**config.mk**
```make
export PLATFORM = ihp-sg13g2
export DESIGN_NAME = mult_div_unit
export DESIGN_NICKNAME = d
export VERILOG_FILES = /design/src/rtl/mult_div_unit_pkg.sv /design/src/rtl/mult_div_unit_md_step.sv /design/src/rtl/mult_div_unit.sv
export SDC_FILE = /design/constraint.sdc
export NUM_CORES = 1
export LEC_CHECK = 0
export ABC_CLOCK_PERIOD_IN_PS = 4800
export BUFFER_PORTS_ARGS = -buffer_cell sg13g2_buf_2
export CAP_MARGIN = 20
export CORE_ASPECT_RATIO = 0.7
export CORE_MARGIN = 35
export CORE_UTILIZATION = 55
export DETAILED_ROUTE_END_ITERATION = 10
export HOLD_SLACK_MARGIN = 0.06
export PLACE_DENSITY = 0.8
export SYNTH_ARGS = -nofsm -noshare
export SYNTH_HDL_FRONTEND = slang
export SYNTH_SLANG_ARGS = --single-unit
```
**constraint.sdc**
```tcl
create_clock -name clk -period 4.8 [get_ports clk]
set_input_delay 0.24 -clock clk [delete_from_list [all_inputs] [get_ports clk]]
set_output_delay 0.24 -clock clk [all_outputs]
set_load 0.1 [all_outputs]
```
**src/rtl/mult_div_unit_pkg.sv**
```systemverilog
// Shared constants for the iterative multiply/divide unit: FSM state encodings,
// operand width and start-to-done latency so the control unit can size its wait states.
package mult_div_unit_pkg;

    localparam int MD_WIDTH   = 32;
    localparam int MD_CNT_W   = 6;
    localparam int MD_LATENCY = 33;

    localparam logic [1:0] ST_IDLE = 2'd0;
    localparam logic [1:0] ST_MULT = 2'd1;
    localparam logic [1:0] ST_DIV  = 2'd2;
    localparam logic [1:0] ST_DONE = 2'd3;

endpackage

```
**src/rtl/mult_div_unit_md_step.sv**
```systemverilog
// One combinational iteration of the unit: a radix-2 Booth add/sub with arithmetic
// shift, and a restoring-division trial subtract with left shift.
module md_step #(
    parameter int WIDTH = 32
) (
    input  logic [WIDTH:0]   acc_i,
    input  logic [WIDTH-1:0] q_i,
    input  logic             qm1_i,
    input  logic [WIDTH:0]   m_i,
    output logic [WIDTH:0]   booth_acc_o,
    output logic [WIDTH-1:0] booth_q_o,
    output logic             booth_qm1_o,
    output logic [WIDTH-1:0] div_rem_o,
    output logic [WIDTH-1:0] div_quo_o
);

    // Accumulator carries one guard bit so a -2**(WIDTH-1) multiplicand cannot overflow.
    logic [WIDTH:0] sum;

    always_comb begin
        case ({q_i[0], qm1_i})
            2'b01:   sum = acc_i + m_i;
            2'b10:   sum = acc_i - m_i;
            default: sum = acc_i;
        endcase
    end

    assign booth_acc_o = {sum[WIDTH], sum[WIDTH:1]};
    assign booth_q_o   = {sum[0], q_i[WIDTH-1:1]};
    assign booth_qm1_o = q_i[0];

    // Remainder lives in acc_i[WIDTH-1:0]; the dividend shifts out of q_i as quotient bits shift in.
    logic [WIDTH:0]   shifted;
    logic [WIDTH+1:0] diff;

    assign shifted   = {acc_i[WIDTH-1:0], q_i[WIDTH-1]};
    assign diff      = {1'b0, shifted} - {2'b00, m_i[WIDTH-1:0]};
    assign div_rem_o = diff[WIDTH+1] ? shifted[WIDTH-1:0] : diff[WIDTH-1:0];
    assign div_quo_o = {q_i[WIDTH-2:0], ~diff[WIDTH+1]};

endmodule

```
**src/rtl/mult_div_unit.sv**
```systemverilog
// Iterative signed multiply/divide unit (WIDTH steps per operation).
// Optional MULTDIV_UNSIGNED_EN adds isUnsigned for multu/divu.
module mult_div_unit
    import mult_div_unit_pkg::*;
#(
    parameter int WIDTH = MD_WIDTH,
    parameter int CNT_W = MD_CNT_W
) (
    input  logic             clk,
    input  logic             reset,
    input  logic             initMult,
    input  logic             initDiv,
`ifdef MULTDIV_UNSIGNED_EN
    input  logic             isUnsigned,
`endif
    input  logic [WIDTH-1:0] Avalue,
    input  logic [WIDTH-1:0] Bvalue,
    output logic [WIDTH-1:0] hi,
    output logic [WIDTH-1:0] lo,
    output logic             busy,
    output logic             done,
    output logic             divByZero,
    output logic [1:0]       dbg_state
);

    // Handshake: a start pulse is accepted only on an edge where busy=0; done is a
    // one-cycle pulse with hi/lo/divByZero valid, and the unit is idle on the next edge.
    logic             uns;
`ifdef MULTDIV_UNSIGNED_EN
    assign uns = isUnsigned;
`else
    assign uns = 1'b0;
`endif

    logic [1:0]       state_q, state_d;
    logic [CNT_W-1:0] cnt_q, cnt_d;
    logic [WIDTH:0]   acc_q, acc_d;
    logic [WIDTH-1:0] q_q, q_d;
    logic             qm1_q, qm1_d;
    logic [WIDTH:0]   m_q, m_d;
    logic             neg_quo_q, neg_quo_d;
    logic             neg_rem_q, neg_rem_d;
    logic             fix_q, fix_d;
    logic [WIDTH-1:0] hi_q, hi_d;
    logic [WIDTH-1:0] lo_q, lo_d;
    logic             dbz_q, dbz_d;

    logic [WIDTH:0]   booth_acc;
    logic [WIDTH-1:0] booth_q;
    logic             booth_qm1;
    logic [WIDTH-1:0] div_rem;
    logic [WIDTH-1:0] div_quo;
    logic             last_step;
    logic             a_neg, b_neg;

    md_step #(.WIDTH(WIDTH)) u_step (
        .acc_i       (acc_q),
        .q_i         (q_q),
        .qm1_i       (qm1_q),
        .m_i         (m_q),
        .booth_acc_o (booth_acc),
        .booth_q_o   (booth_q),
        .booth_qm1_o (booth_qm1),
        .div_rem_o   (div_rem),
        .div_quo_o   (div_quo)
    );

    assign last_step = (cnt_q == CNT_W'(WIDTH - 1));
    assign a_neg     = ~uns & Avalue[WIDTH-1];
    assign b_neg     = ~uns & Bvalue[WIDTH-1];

    always_comb begin
        state_d   = state_q;
        cnt_d     = cnt_q;
        acc_d     = acc_q;
        q_d       = q_q;
        qm1_d     = qm1_q;
        m_d       = m_q;
        neg_quo_d = neg_quo_q;
        neg_rem_d = neg_rem_q;
        fix_d     = fix_q;
        hi_d      = hi_q;
        lo_d      = lo_q;
        dbz_d     = dbz_q;
        case (state_q)
            ST_IDLE: begin
                if (initMult) begin
                    state_d = ST_MULT;
                    cnt_d   = '0;
                    acc_d   = '0;
                    q_d     = Bvalue;
                    qm1_d   = 1'b0;
                    m_d     = {a_neg, Avalue};
                    // Booth reads an unsigned multiplier with MSB set as negative; add A back into hi.
                    fix_d   = uns & Bvalue[WIDTH-1];
                    dbz_d   = 1'b0;
                end else if (initDiv) begin
                    if (Bvalue == '0) begin
                        state_d = ST_DONE;
                        dbz_d   = 1'b1;
                    end else begin
                        state_d   = ST_DIV;
                        cnt_d     = '0;
                        acc_d     = '0;
                        q_d       = a_neg ? -Avalue : Avalue;
                        m_d       = {1'b0, (b_neg ? -Bvalue : Bvalue)};
                        neg_quo_d = a_neg ^ b_neg;
                        neg_rem_d = a_neg;
                        dbz_d     = 1'b0;
                    end
                end
            end
            ST_MULT: begin
                acc_d = booth_acc;
                q_d   = booth_q;
                qm1_d = booth_qm1;
                cnt_d = cnt_q + CNT_W'(1);
                if (last_step) begin
                    state_d = ST_DONE;
                    hi_d    = booth_acc[WIDTH-1:0] + (fix_q ? m_q[WIDTH-1:0] : '0);
                    lo_d    = booth_q;
                end
            end
            ST_DIV: begin
                acc_d = {1'b0, div_rem};
                q_d   = div_quo;
                cnt_d = cnt_q + CNT_W'(1);
                if (last_step) begin
                    state_d = ST_DONE;
                    lo_d    = neg_quo_q ? -div_quo : div_quo;
                    hi_d    = neg_rem_q ? -div_rem : div_rem;
                end
            end
            default: state_d = ST_IDLE;
        endcase
    end

    always_ff @(posedge clk or negedge reset) begin
        if (!reset) begin
            state_q   <= ST_IDLE;
            cnt_q     <= '0;
            acc_q     <= '0;
            q_q       <= '0;
            qm1_q     <= 1'b0;
            m_q       <= '0;
            neg_quo_q <= 1'b0;
            neg_rem_q <= 1'b0;
            fix_q     <= 1'b0;
            hi_q      <= '0;
            lo_q      <= '0;
            dbz_q     <= 1'b0;
        end else begin
            state_q   <= state_d;
            cnt_q     <= cnt_d;
            acc_q     <= acc_d;
            q_q       <= q_d;
            qm1_q     <= qm1_d;
            m_q       <= m_d;
            neg_quo_q <= neg_quo_d;
            neg_rem_q <= neg_rem_d;
            fix_q     <= fix_d;
            hi_q      <= hi_d;
            lo_q      <= lo_d;
            dbz_q     <= dbz_d;
        end
    end

    assign hi        = hi_q;
    assign lo        = lo_q;
    assign divByZero = dbz_q;
    assign busy      = (state_q != ST_IDLE);
    assign done      = (state_q == ST_DONE);
    assign dbg_state = state_q;

endmodule

```
==> results.json, run 1 <==
{
  "outcome": "finished with violations",
  "violations": "fanout limit",
  "max_freq_mhz": 226.9,
  "coreArea_um2": 56610,
  "antenna_found_initial": 0,
  "r2r_cells": 22,
  "route.vias.total": 18590,
  "netlist_area_um2": 32040,
  "wl_metal3_mm": 39.50,
  "viasPerCell": 6.921,
  "drv_fanout": 1,
  "grt_overflow": 0,
  "final_nets": 2742,
  "topRoutingLayerUsed": "Metal5",
  "final_util": 0.6105,
  "synth_cell_type_count": 39,
  "cts.sink_count": 174,
  "wl_metal2_mm": 37.21,
  "fin_hold_ws_ps": 147.1,
  "port_buffers": 136,
  "r2r_end": "acc_q[30]",
  "clock_latency_ps": 300,
  "cpPeakStageDelay_ps": 380,
  "timing.rr.start": "m_q[0]",
  "wl_per_cell_um": 30.73,
  "worst_pin_slew_ps": 511.9,
  "maxSlewHeadroom": 0.7958,
  "finalSetupViolations": 0,
  "skew_ps": 12.24,
  "drv_slew": 0,
  "fin_ws_ps": 391.9,
  "grt_pass1_wl_mm": 124.1,
  "clk_pin_slew_ps": 30,
  "syn_inst": 2552,
  "cp.arrival_ps": 4560,
  "cts_made_buffers": 49,
  "startpoint": "m_q[0]",
  "min_from": "initDiv",
  "rsz0062_at_grt": "no",
  "synth-seq-area-share": 0.2660,
  "rrSetupSlack_ps": 390,
  "hp-class": "primary input to flop",
  "crit_required_ps": 4960,
  "crit_chain": "buf_1 > buf_1 > nand2b_1 > a22oi_1 > a22oi_1 > a21oi_1 > o21ai_1 > a221oi_1 > nand4_1 > nand4_1 > nand3_1 > a22oi_1 > nor3_2 > o21ai_1 > a221oi_1 > nand4_1 > buf_1 > a221oi_1 > nor3_1 > mux2_1 > xnor2_1 > a22oi_1",
  "worstHoldEndpoint": "dbg_state[0]",
  "start_kind": "flop",
  "antennaDiodeCount": 0,
  "initial_utilization": 0.5660,
  "cts_tree": "built",
  "hold_viol": 0,
  "clock-root-buffer": "buf_16",
  "grt_pass1_vias": 17520,
  "path_buf_inv": 3,
  "clockBufferDepth": 3,
  "synth.net_count": 2620,
  "drv_cap": 0,
  "crit_path_top_delay_cell": "a221oi_1",
  "htreeDepth": 5,
  "dpl_worst_slack_ps": 418.8,
  "ant_nets": 0,
  "fin_crit_ps": 4408,
  "num_rows": 52,
  "end_kind": "flop",
  "track_usage": 0.1070,
  "whs_path_depth": 3,
  "drt_iter0_markers": 1449,
  "cpMostUsedCell": "a22oi_1",
  "dp_hpwl_mm": 66.67,
  "drc": 0,
  "metal4_length_mm": 5.429,
  "crit_family": "compound AO/OA/AOI/OAI gates",
  "n_tap_cell": 0,
  "drt_wl_total_mm": 82.54,
  "final_cell_mix": "368 x nand2_1, 357 x o21ai_1, 253 x buf_1",
  "hold_buffers": 0,
  "final_common_cell": "nand2_1",
  "gp_congestion": 0.5573,
  "yosys_register_bits": 174,
  "ys_warn_count": 1,
  "tns_ps": 0,
  "syn_avg_cell_area_um2": 12.56,
  "drive_above_1_share": 0.08042,
  "die_w_um": 358.5,
  "dieHeight_um": 271.9,
  "die-area_um2": 97480,
  "crit_path_max_fanout": 8,
  "area.growth.synth_to_final_pct": 7.866,
  "crit_type": "flop to flop",
  "firstDrtPassIters": 5,
  "finalCritPeriodShare": 0.9184,
  "io-pin-count": 137,
  "grt_max_degree": 17
}
-- metal layers --
layer,vias to the layer above,global-route usage
Metal5,-,0
Metal4,47,0.004123
Metal3,985,0.1872
Metal2,8631,0.2417
Metal1,8926,-
-- area by class of cell --
class	instances	area [um2]
clock buffer	49	2223
timing repair buffer	391	3103
multi-input combinational	1972	20160
fill	3047	22050
inverter	86	473.6
sequential	174	8524
clock inverter	14	76.20
-- worst min-delay path, stage by stage --
cell and delay [ps]:
buf_2 70, nand2_1 40, a22oi_1 60
-- stage by stage --
stage,area (um2),std cells
after floorplan,32040,2552
after global placement,32220,2621
after detailed placement,32220,2621
after CTS,34520,2684
after global routing,34560,2686
final,34560,2686
-- flip-flops by register name, summed over array words and instances (netlist names), 2 cells and up --
signal / flops
q_q: 32
acc_q: 33
dbg_state: 2
cnt_q: 6
hi: 32
lo: 32
m_q: 33
-- worst max-delay path by stage --
stage | end | depth (start not counted) | slack, ps
2_1_floorplan | lo[31] | 27 | 1370
3_3_place_gp | hi[30] | 20 | 640
3_5_place_dp | acc_q[30] | 21 | 420
4_1_cts | acc_q[30] | 21 | 350
5_1_grt | acc_q[30] | 22 | 80
6_report | acc_q[30] | 22 | 390
-- cell families (layout without fill, tap and decap cells) --
group | after synthesis | in the layout | synth area share
muxes | 50 | 50 | 0.04576
xor gates and xnor gates | 268 | 268 | 0.1214
DFF | 174 | 174 | 0.2660
and+or+nand+nor | 1002 | 1002 | 0.2642
AOI/OAI and AO/OA | 652 | 652 | 0.1975
buffers and inverters | 406 | 540 | 0.1050
-- synth_stat cells, drive strengths merged --
master / count / area (um2)
or3: 13 / 165.1
nor4: 32 / 489.9
and3: 9 / 114.3
nor2b: 35 / 324.8
nor2: 246 / 1793
nand3: 46 / 417.3
and2: 62 / 562.5
and4: 9 / 130.6
dfrbpq: 174 / 8524
o21ai: 357 / 3239
xor2: 96 / 1393
buf: 320 / 2892
or2: 31 / 283.0
a22oi: 31 / 336.3
a21o: 34 / 431.8
a21oi: 190 / 1740
inv: 86 / 473.6
a221oi: 40 / 580.6
nand2b: 52 / 477.2
nand2: 368 / 2671
mux4: 28 / 1067
nand4: 25 / 272.2
nand3b: 7 / 88.91
or4: 10 / 145.2
xnor2: 172 / 2497
mux2: 22 / 399.2
nor3: 57 / 531.6
-- what timing repair did --
item / in CTS / in global routing
gates resized for setup: 0 / 2
setup endpoints to repair: 0 / 10
setup buffers: 0 / 2
Power of run 1 is not shown: default switching activity piles up to over one toggle a cycle in this logic, so the estimate is an artifact.
==> run 2: changes to the inputs <==
--- a/config.mk
+++ b/config.mk
@@ -16,4 +16,5 @@
 export PLACE_DENSITY = 0.8
 export SYNTH_ARGS = -nofsm -noshare
 export SYNTH_HDL_FRONTEND = slang
+export SYNTH_HIERARCHICAL = 1
 export SYNTH_SLANG_ARGS = --single-unit
==> run 2 against run 1 <==
The run still ends with fanout limit unresolved. Sequential cell count unchanged. Worst setup slack worse by 220 ps. Clock skew decreased by 7.5 ps. Via count is 5.3% higher. Core utilization down 0.78 points. Wire length is 7.4% higher. Non-clock buffer count rose by 11.
==> results.json, run 2 <==
{
  "outcome": "finished with violations",
  "violations": "fanout limit",
  "dieHeight_um": 274.7,
  "initial_utilization": 0.5623,
  "clockBufferDepth": 3,
  "start_kind": "flop",
  "powerDensity_nw_per_um2": 405.5,
  "crit_path_max_fanout": 8,
  "leakagePower_nw": 1677,
  "finalCritPeriodShare": 0.9644,
  "clock_latency_ps": 290,
  "synth-seq-area-share": 0.2589,
  "drv_slew": 0,
  "min_from": "initDiv",
  "io-pin-count": 137,
  "synth.most_common_cell": "buf_1",
  "crit_required_ps": 4970,
  "dp_hpwl_mm": 70.95,
  "cts_tree": "built",
  "r2r_end": "hi[15]",
  "crit_type": "flop to flop",
  "cts_made_buffers": 49,
  "viasPerCell": 7.382,
  "antennaDiodeCount": 0,
  "tns_ps": 0,
  "ys_warn_count": 4,
  "gp_congestion": 0.5765,
  "final_cell_mix": "290 x o21ai_1, 259 x buf_1, 213 x nor2_1",
  "drt_iter0_markers": 1845,
  "crit_path_top_delay_cell": "dfrbpq_1",
  "whs_path_depth": 3,
  "maxSlewHeadroom": 0.7046,
  "drive_above_1_share": 0.08261,
  "netlist_area_um2": 32930,
  "area.growth.synth_to_final_pct": 7.202,
  "stdcell_count": 2651,
  "num_rows": 53,
  "drv_fanout": 1,
  "port_buffers": 136,
  "path_buf_inv": 8,
  "max_freq_mhz": 216.0,
  "synth_area_leaders": "dfrbpq_1 26%, o21ai_1 8.0%, buf_1 6.7%",
  "finalSetupViolations": 0,
  "cp.depth": 30,
  "drt_wl_total_mm": 88.63,
  "hold_buffers": 0,
  "die-area_um2": 99570,
  "end_kind": "flop",
  "drc": 0,
  "final_nets": 2707,
  "dpl_worst_slack_ps": 127.6,
  "n_tap_cell": 0,
  "drv_cap": 0,
  "grt_overflow": 0,
  "synth_top_area_frac": 0.2589,
  "yosys_register_bits": 174,
  "htreeDepth": 5,
  "ant_nets": 0,
  "grt_max_degree": 17,
  "crit_family": "compound AO/OA/AOI/OAI gates",
  "coreArea_um2": 58560,
  "route.vias.total": 19570,
  "skew_ps": 4.768,
  "irDropWorstVdd_uv": 8924,
  "timing.rr.start": "m_q[1]",
  "clock-root-buffer": "buf_16",
  "antenna_found_initial": 0,
  "synth_common_cells": "304 x buf_1, 290 x o21ai_1, 213 x nor2_1",
  "cpPeakStageDelay_ps": 250,
  "worstHoldEndpoint": "dbg_state[0]",
  "grt_pass1_wl_mm": 132.3,
  "final_util": 0.6028,
  "cts.sink_count": 174,
  "synth_cell_type_count": 35,
  "worst_pin_slew_ps": 740.6,
  "clk_pin_slew_ps": 20,
  "firstDrtPassIters": 5,
  "cpMostUsedCell": "a221oi_1",
  "hp-class": "primary input to flop",
  "dp.cells": 2581,
  "syn_inst": 2563,
  "final_cell_area_um2": 35300,
  "fin_ws_ps": 171.0,
  "fin_hold_ws_ps": 164.2,
  "nFillCells": 3078,
  "reg_top3": "acc_q x33, m_q x33",
  "synth.net_count": 2631,
  "cp.arrival_ps": 4800,
  "rrSetupSlack_ps": 170,
  "final_common_cell": "o21ai_1",
  "power_mw": 14.31,
  "wl_per_cell_um": 33.43,
  "syn_avg_cell_area_um2": 12.85,
  "die_w_um": 362.5,
  "fin_crit_ps": 4629,
  "hold_viol": 0,
  "synthFlopType": "dfrbpq_1",
  "r2r_cells": 30,
  "track_usage": 0.1103,
  "synth_top_cell_by_area": "dfrbpq_1",
  "dpl-instance-area_um2": 32910,
  "grt_pass1_vias": 18290
}
-- run 2: area by class of cell --
cell class | count | area [um2] | area share
Clock buffer | 49 | 2223 | 0.06297
Clock inverter | 14 | 76.20 | 0.002159
Inverter | 100 | 544.3 | 0.01542
Multi-Input combinational cell | 1912 | 20730 | 0.5873
Sequential cell | 174 | 8524 | 0.2415
Timing Repair Buffer | 402 | 3202 | 0.09072
-- run 2: worst reg2reg max path: cells and delay by family, from the launching register on --
kind / cells / stage delay, ps
flip-flops: 1 / 250
AO/OA/AOI/OAI: 11 / 1620
multiplexers: 1 / 190
buffers and inverters: 8 / 950
AND/OR/NAND/NOR: 9 / 1330
XOR/XNOR: 1 / 190
-- run 2: worst max-delay path by stage --
stage,start,endpoint
CTS,acc_q[8],hi[15]
finish,m_q[1],hi[15]
global placement,m_q[0],hi[15]
floorplan,m_q[0],hi[27]
detailed placement,m_q[1],hi[15]
global route,acc_q[8],hi[15]
-- run 2: cells by family after synthesis --
| logic type | synth area share |
|---|---|
| xor gates and xnor gates | 0.1005 |
| muxes | 0.06855 |
| AOI/OAI and AO/OA | 0.1790 |
| buffers and inverters | 0.1124 |
| DFF | 0.2589 |
| and+or+nand+nor | 0.2808 |
-- run 2: per-layer routing --
layer / share of wire / wire, um / global-route usage / vias up
Metal5: 0.011 / 1010 / 0.002273 / -
Metal4: 0.077 / 6801 / 0.004865 / 79
Metal3: 0.49 / 43330 / 0.1995 / 1345
Metal2: 0.42 / 37480 / 0.2376 / 9108
Metal1: - / - / - / 9037
-- run 2: power by group --
group	internal, mW	switching (mW)
Clock	1.49	0.618
Sequential	3.00	0.629
Combinational	3.39	5.19
-- run 2: what timing repair did --
action,CTS,global route
setup endpoints to repair,0,23
gates resized for setup,0,3
setup buffers,0,7
Power figures use the tool's default switching activity.
==> run 3: changes to the inputs <==
--- a/config.mk
+++ b/config.mk
@@ -5,7 +5,7 @@
 export SDC_FILE = /design/constraint.sdc
 export NUM_CORES = 1
 export LEC_CHECK = 0
-export ABC_CLOCK_PERIOD_IN_PS = 4800
+export ABC_CLOCK_PERIOD_IN_PS = 5300
 export BUFFER_PORTS_ARGS = -buffer_cell sg13g2_buf_2
 export CAP_MARGIN = 20
 export CORE_ASPECT_RATIO = 0.7
==> constraint.sdc (replaced) <==
create_clock -name clk -period 5.3 [get_ports clk]
set_input_delay 0.265 -clock clk [delete_from_list [all_inputs] [get_ports clk]]
set_output_delay 0.265 -clock clk [all_outputs]
set_load 0.1 [all_outputs]
==> run 3 against run 2 <==
The flow still finishes with violations (fanout limit). Clock skew rose by 4.6 ps. Clock power shrank 9%. Wire length shrank 1.4%. Global-route usage is essentially flat. Register-to-register slack improved by 80 ps. Highest routed layer unchanged. Die area is the same. Hold slack improved by 17 ps. Final area fell by 0.54%. Sequential power down 10%. Non-clock buffer count is 20 lower. Fmax shrank 8.3%. Sequential share of layout area up 0.13 points. Critical path type unchanged.
==> results.json, run 3 (synthesis results as in run 2) <==
{
  "outcome": "finished with violations",
  "violations": "fanout limit",
  "wl_per_cell_um": 33.21,
  "die_w_um": 362.5,
  "drt_wl_total_mm": 87.37,
  "finalCritPeriodShare": 0.9524,
  "rsz0062_at_grt": "no",
  "dp_hpwl_mm": 70.10,
  "grt_max_degree": 17,
  "antenna_found_initial": 0,
  "area.growth.synth_to_final_pct": 6.623,
  "final_common_cell": "o21ai_1",
  "worst_pin_slew_ps": 814.1,
  "route.vias.total": 19380,
  "clockBufferDepth": 3,
  "track_usage": 0.1099,
  "max_freq_mhz": 198.1,
  "path_buf_inv": 4,
  "end_kind": "flop",
  "dieHeight_um": 274.7,
  "cpMostUsedCell": "a221oi_1",
  "finalSetupViolations": 0,
  "skew_ps": 9.338,
  "port_buffers": 136,
  "crit_type": "flop to flop",
  "metal4_length_mm": 6.174,
  "initial_utilization": 0.5623,
  "drive_above_1_share": 0.08020,
  "wl_metal2_mm": 37.37,
  "num_rows": 53,
  "leakagePower_nw": 1684,
  "tns_ps": 0,
  "antennaDiodeCount": 0,
  "dpl_worst_slack_ps": 347.1,
  "viasPerCell": 7.365,
  "grt_pass1_wl_mm": 131.4,
  "drt_iter0_markers": 1865,
  "fin_crit_ps": 5048,
  "cpPeakStageDelay_ps": 290,
  "maxSlewHeadroom": 0.6753,
  "hold_viol": 0,
  "gp_congestion": 0.5756,
  "clock_latency_ps": 300,
  "drv_cap": 0,
  "topRoutingLayerUsed": "Metal5",
  "irDropWorstVdd_uv": 13700,
  "crit_family": "compound AO/OA/AOI/OAI gates",
  "cts.sink_count": 174,
  "firstDrtPassIters": 5,
  "cts_made_buffers": 49,
  "crit_path_top_delay_cell": "a221oi_1",
  "fin_ws_ps": 252.4,
  "grt_overflow": 0,
  "cts_tree": "built",
  "wl_metal3_mm": 43.06,
  "clk_pin_slew_ps": 20,
  "ant_nets": 0,
  "n_tap_cell": 0,
  "die-area_um2": 99570,
  "final_nets": 2687,
  "clock-root-buffer": "buf_16",
  "powerDensity_nw_per_um2": 364.4,
  "drv_slew": 0,
  "drc": 0,
  "crit_path_max_fanout": 8,
  "hp-class": "primary input to async pin",
  "grt_pass1_vias": 18210,
  "final_cell_area_um2": 35110,
  "power_mw": 12.79,
  "io-pin-count": 137,
  "coreArea_um2": 58560,
  "fin_hold_ws_ps": 181.3,
  "drv_fanout": 1,
  "crit_required_ps": 5460,
  "cp.arrival_ps": 5210,
  "hold_buffers": 0,
  "final_cell_mix": "290 x o21ai_1, 244 x buf_1, 213 x nor2_1",
  "start_kind": "flop",
  "htreeDepth": 5,
  "dpl-instance-area_um2": 32780,
  "reg_top3": "acc_q x33, m_q x33"
}
[run 3: cell types whose count changed in the layout (fill, tap and decap cells not counted), sizes merged]
cell / delta
buf: -20
[run 3: layout make-up]
type                            instances  area, um2
Clock inverter                         14      76.20
Inverter                              100      544.3
Fill cell                            3101      23450
Multi-Input combinational cell       1912      20700
Sequential cell                       174       8524
Timing Repair Buffer                  382       3037
Clock buffer                           49       2223
[run 3: through the flow]
step	utilization	instances
global route	0.5995	2631
global placement	0.5597	2566
detailed placement	0.5597	2566
CTS	0.5990	2629
floorplan	-	2563
finish	0.5995	2631
[run 3: power breakdown]
part / switching, mW / internal (mW)
Sequential: 0.549 / 2.71
Combinational: 4.61 / 3.00
Clock: 0.562 / 1.35
[run 3: worst reg2reg max path: cells and delay by family, from the launching register on]
family / cells / stage delay, ps
xor gates and xnor gates: 1 / 140
DFF: 1 / 220
AOI/OAI and AO/OA: 11 / 2030
buffers and inverters: 4 / 640
and+or+nand+nor: 10 / 1710
muxes: 1 / 190
[run 3: worst paths after layout]
path | depth (start not counted) | slack (ps) | from | endpoint
max | 27 | 250 | m_q[0] | hi[27]
min | 1 | 180 | reset | q_q[22]
max reg2reg | 27 | 250 | m_q[0] | hi[27]
min reg2reg | 2 | 280 | hi[2] | hi[2]
max in group asynchronous | 8 | 3510 | reset | hi[20]
min in group clk | 3 | 220 | initDiv | dbg_state[0]
[run 3: layer usage]
metal   global-route usage  up-vias
Metal5            0.001086        -
Metal4            0.003534       70
Metal3              0.1990     1196
Metal2              0.2393     9102
Metal1                   -     9009
[run 3: repair_timing]
action	in CTS	in global routing
gates resized for setup	0	0
endpoints found under the setup margin	0	9
setup buffers	0	2
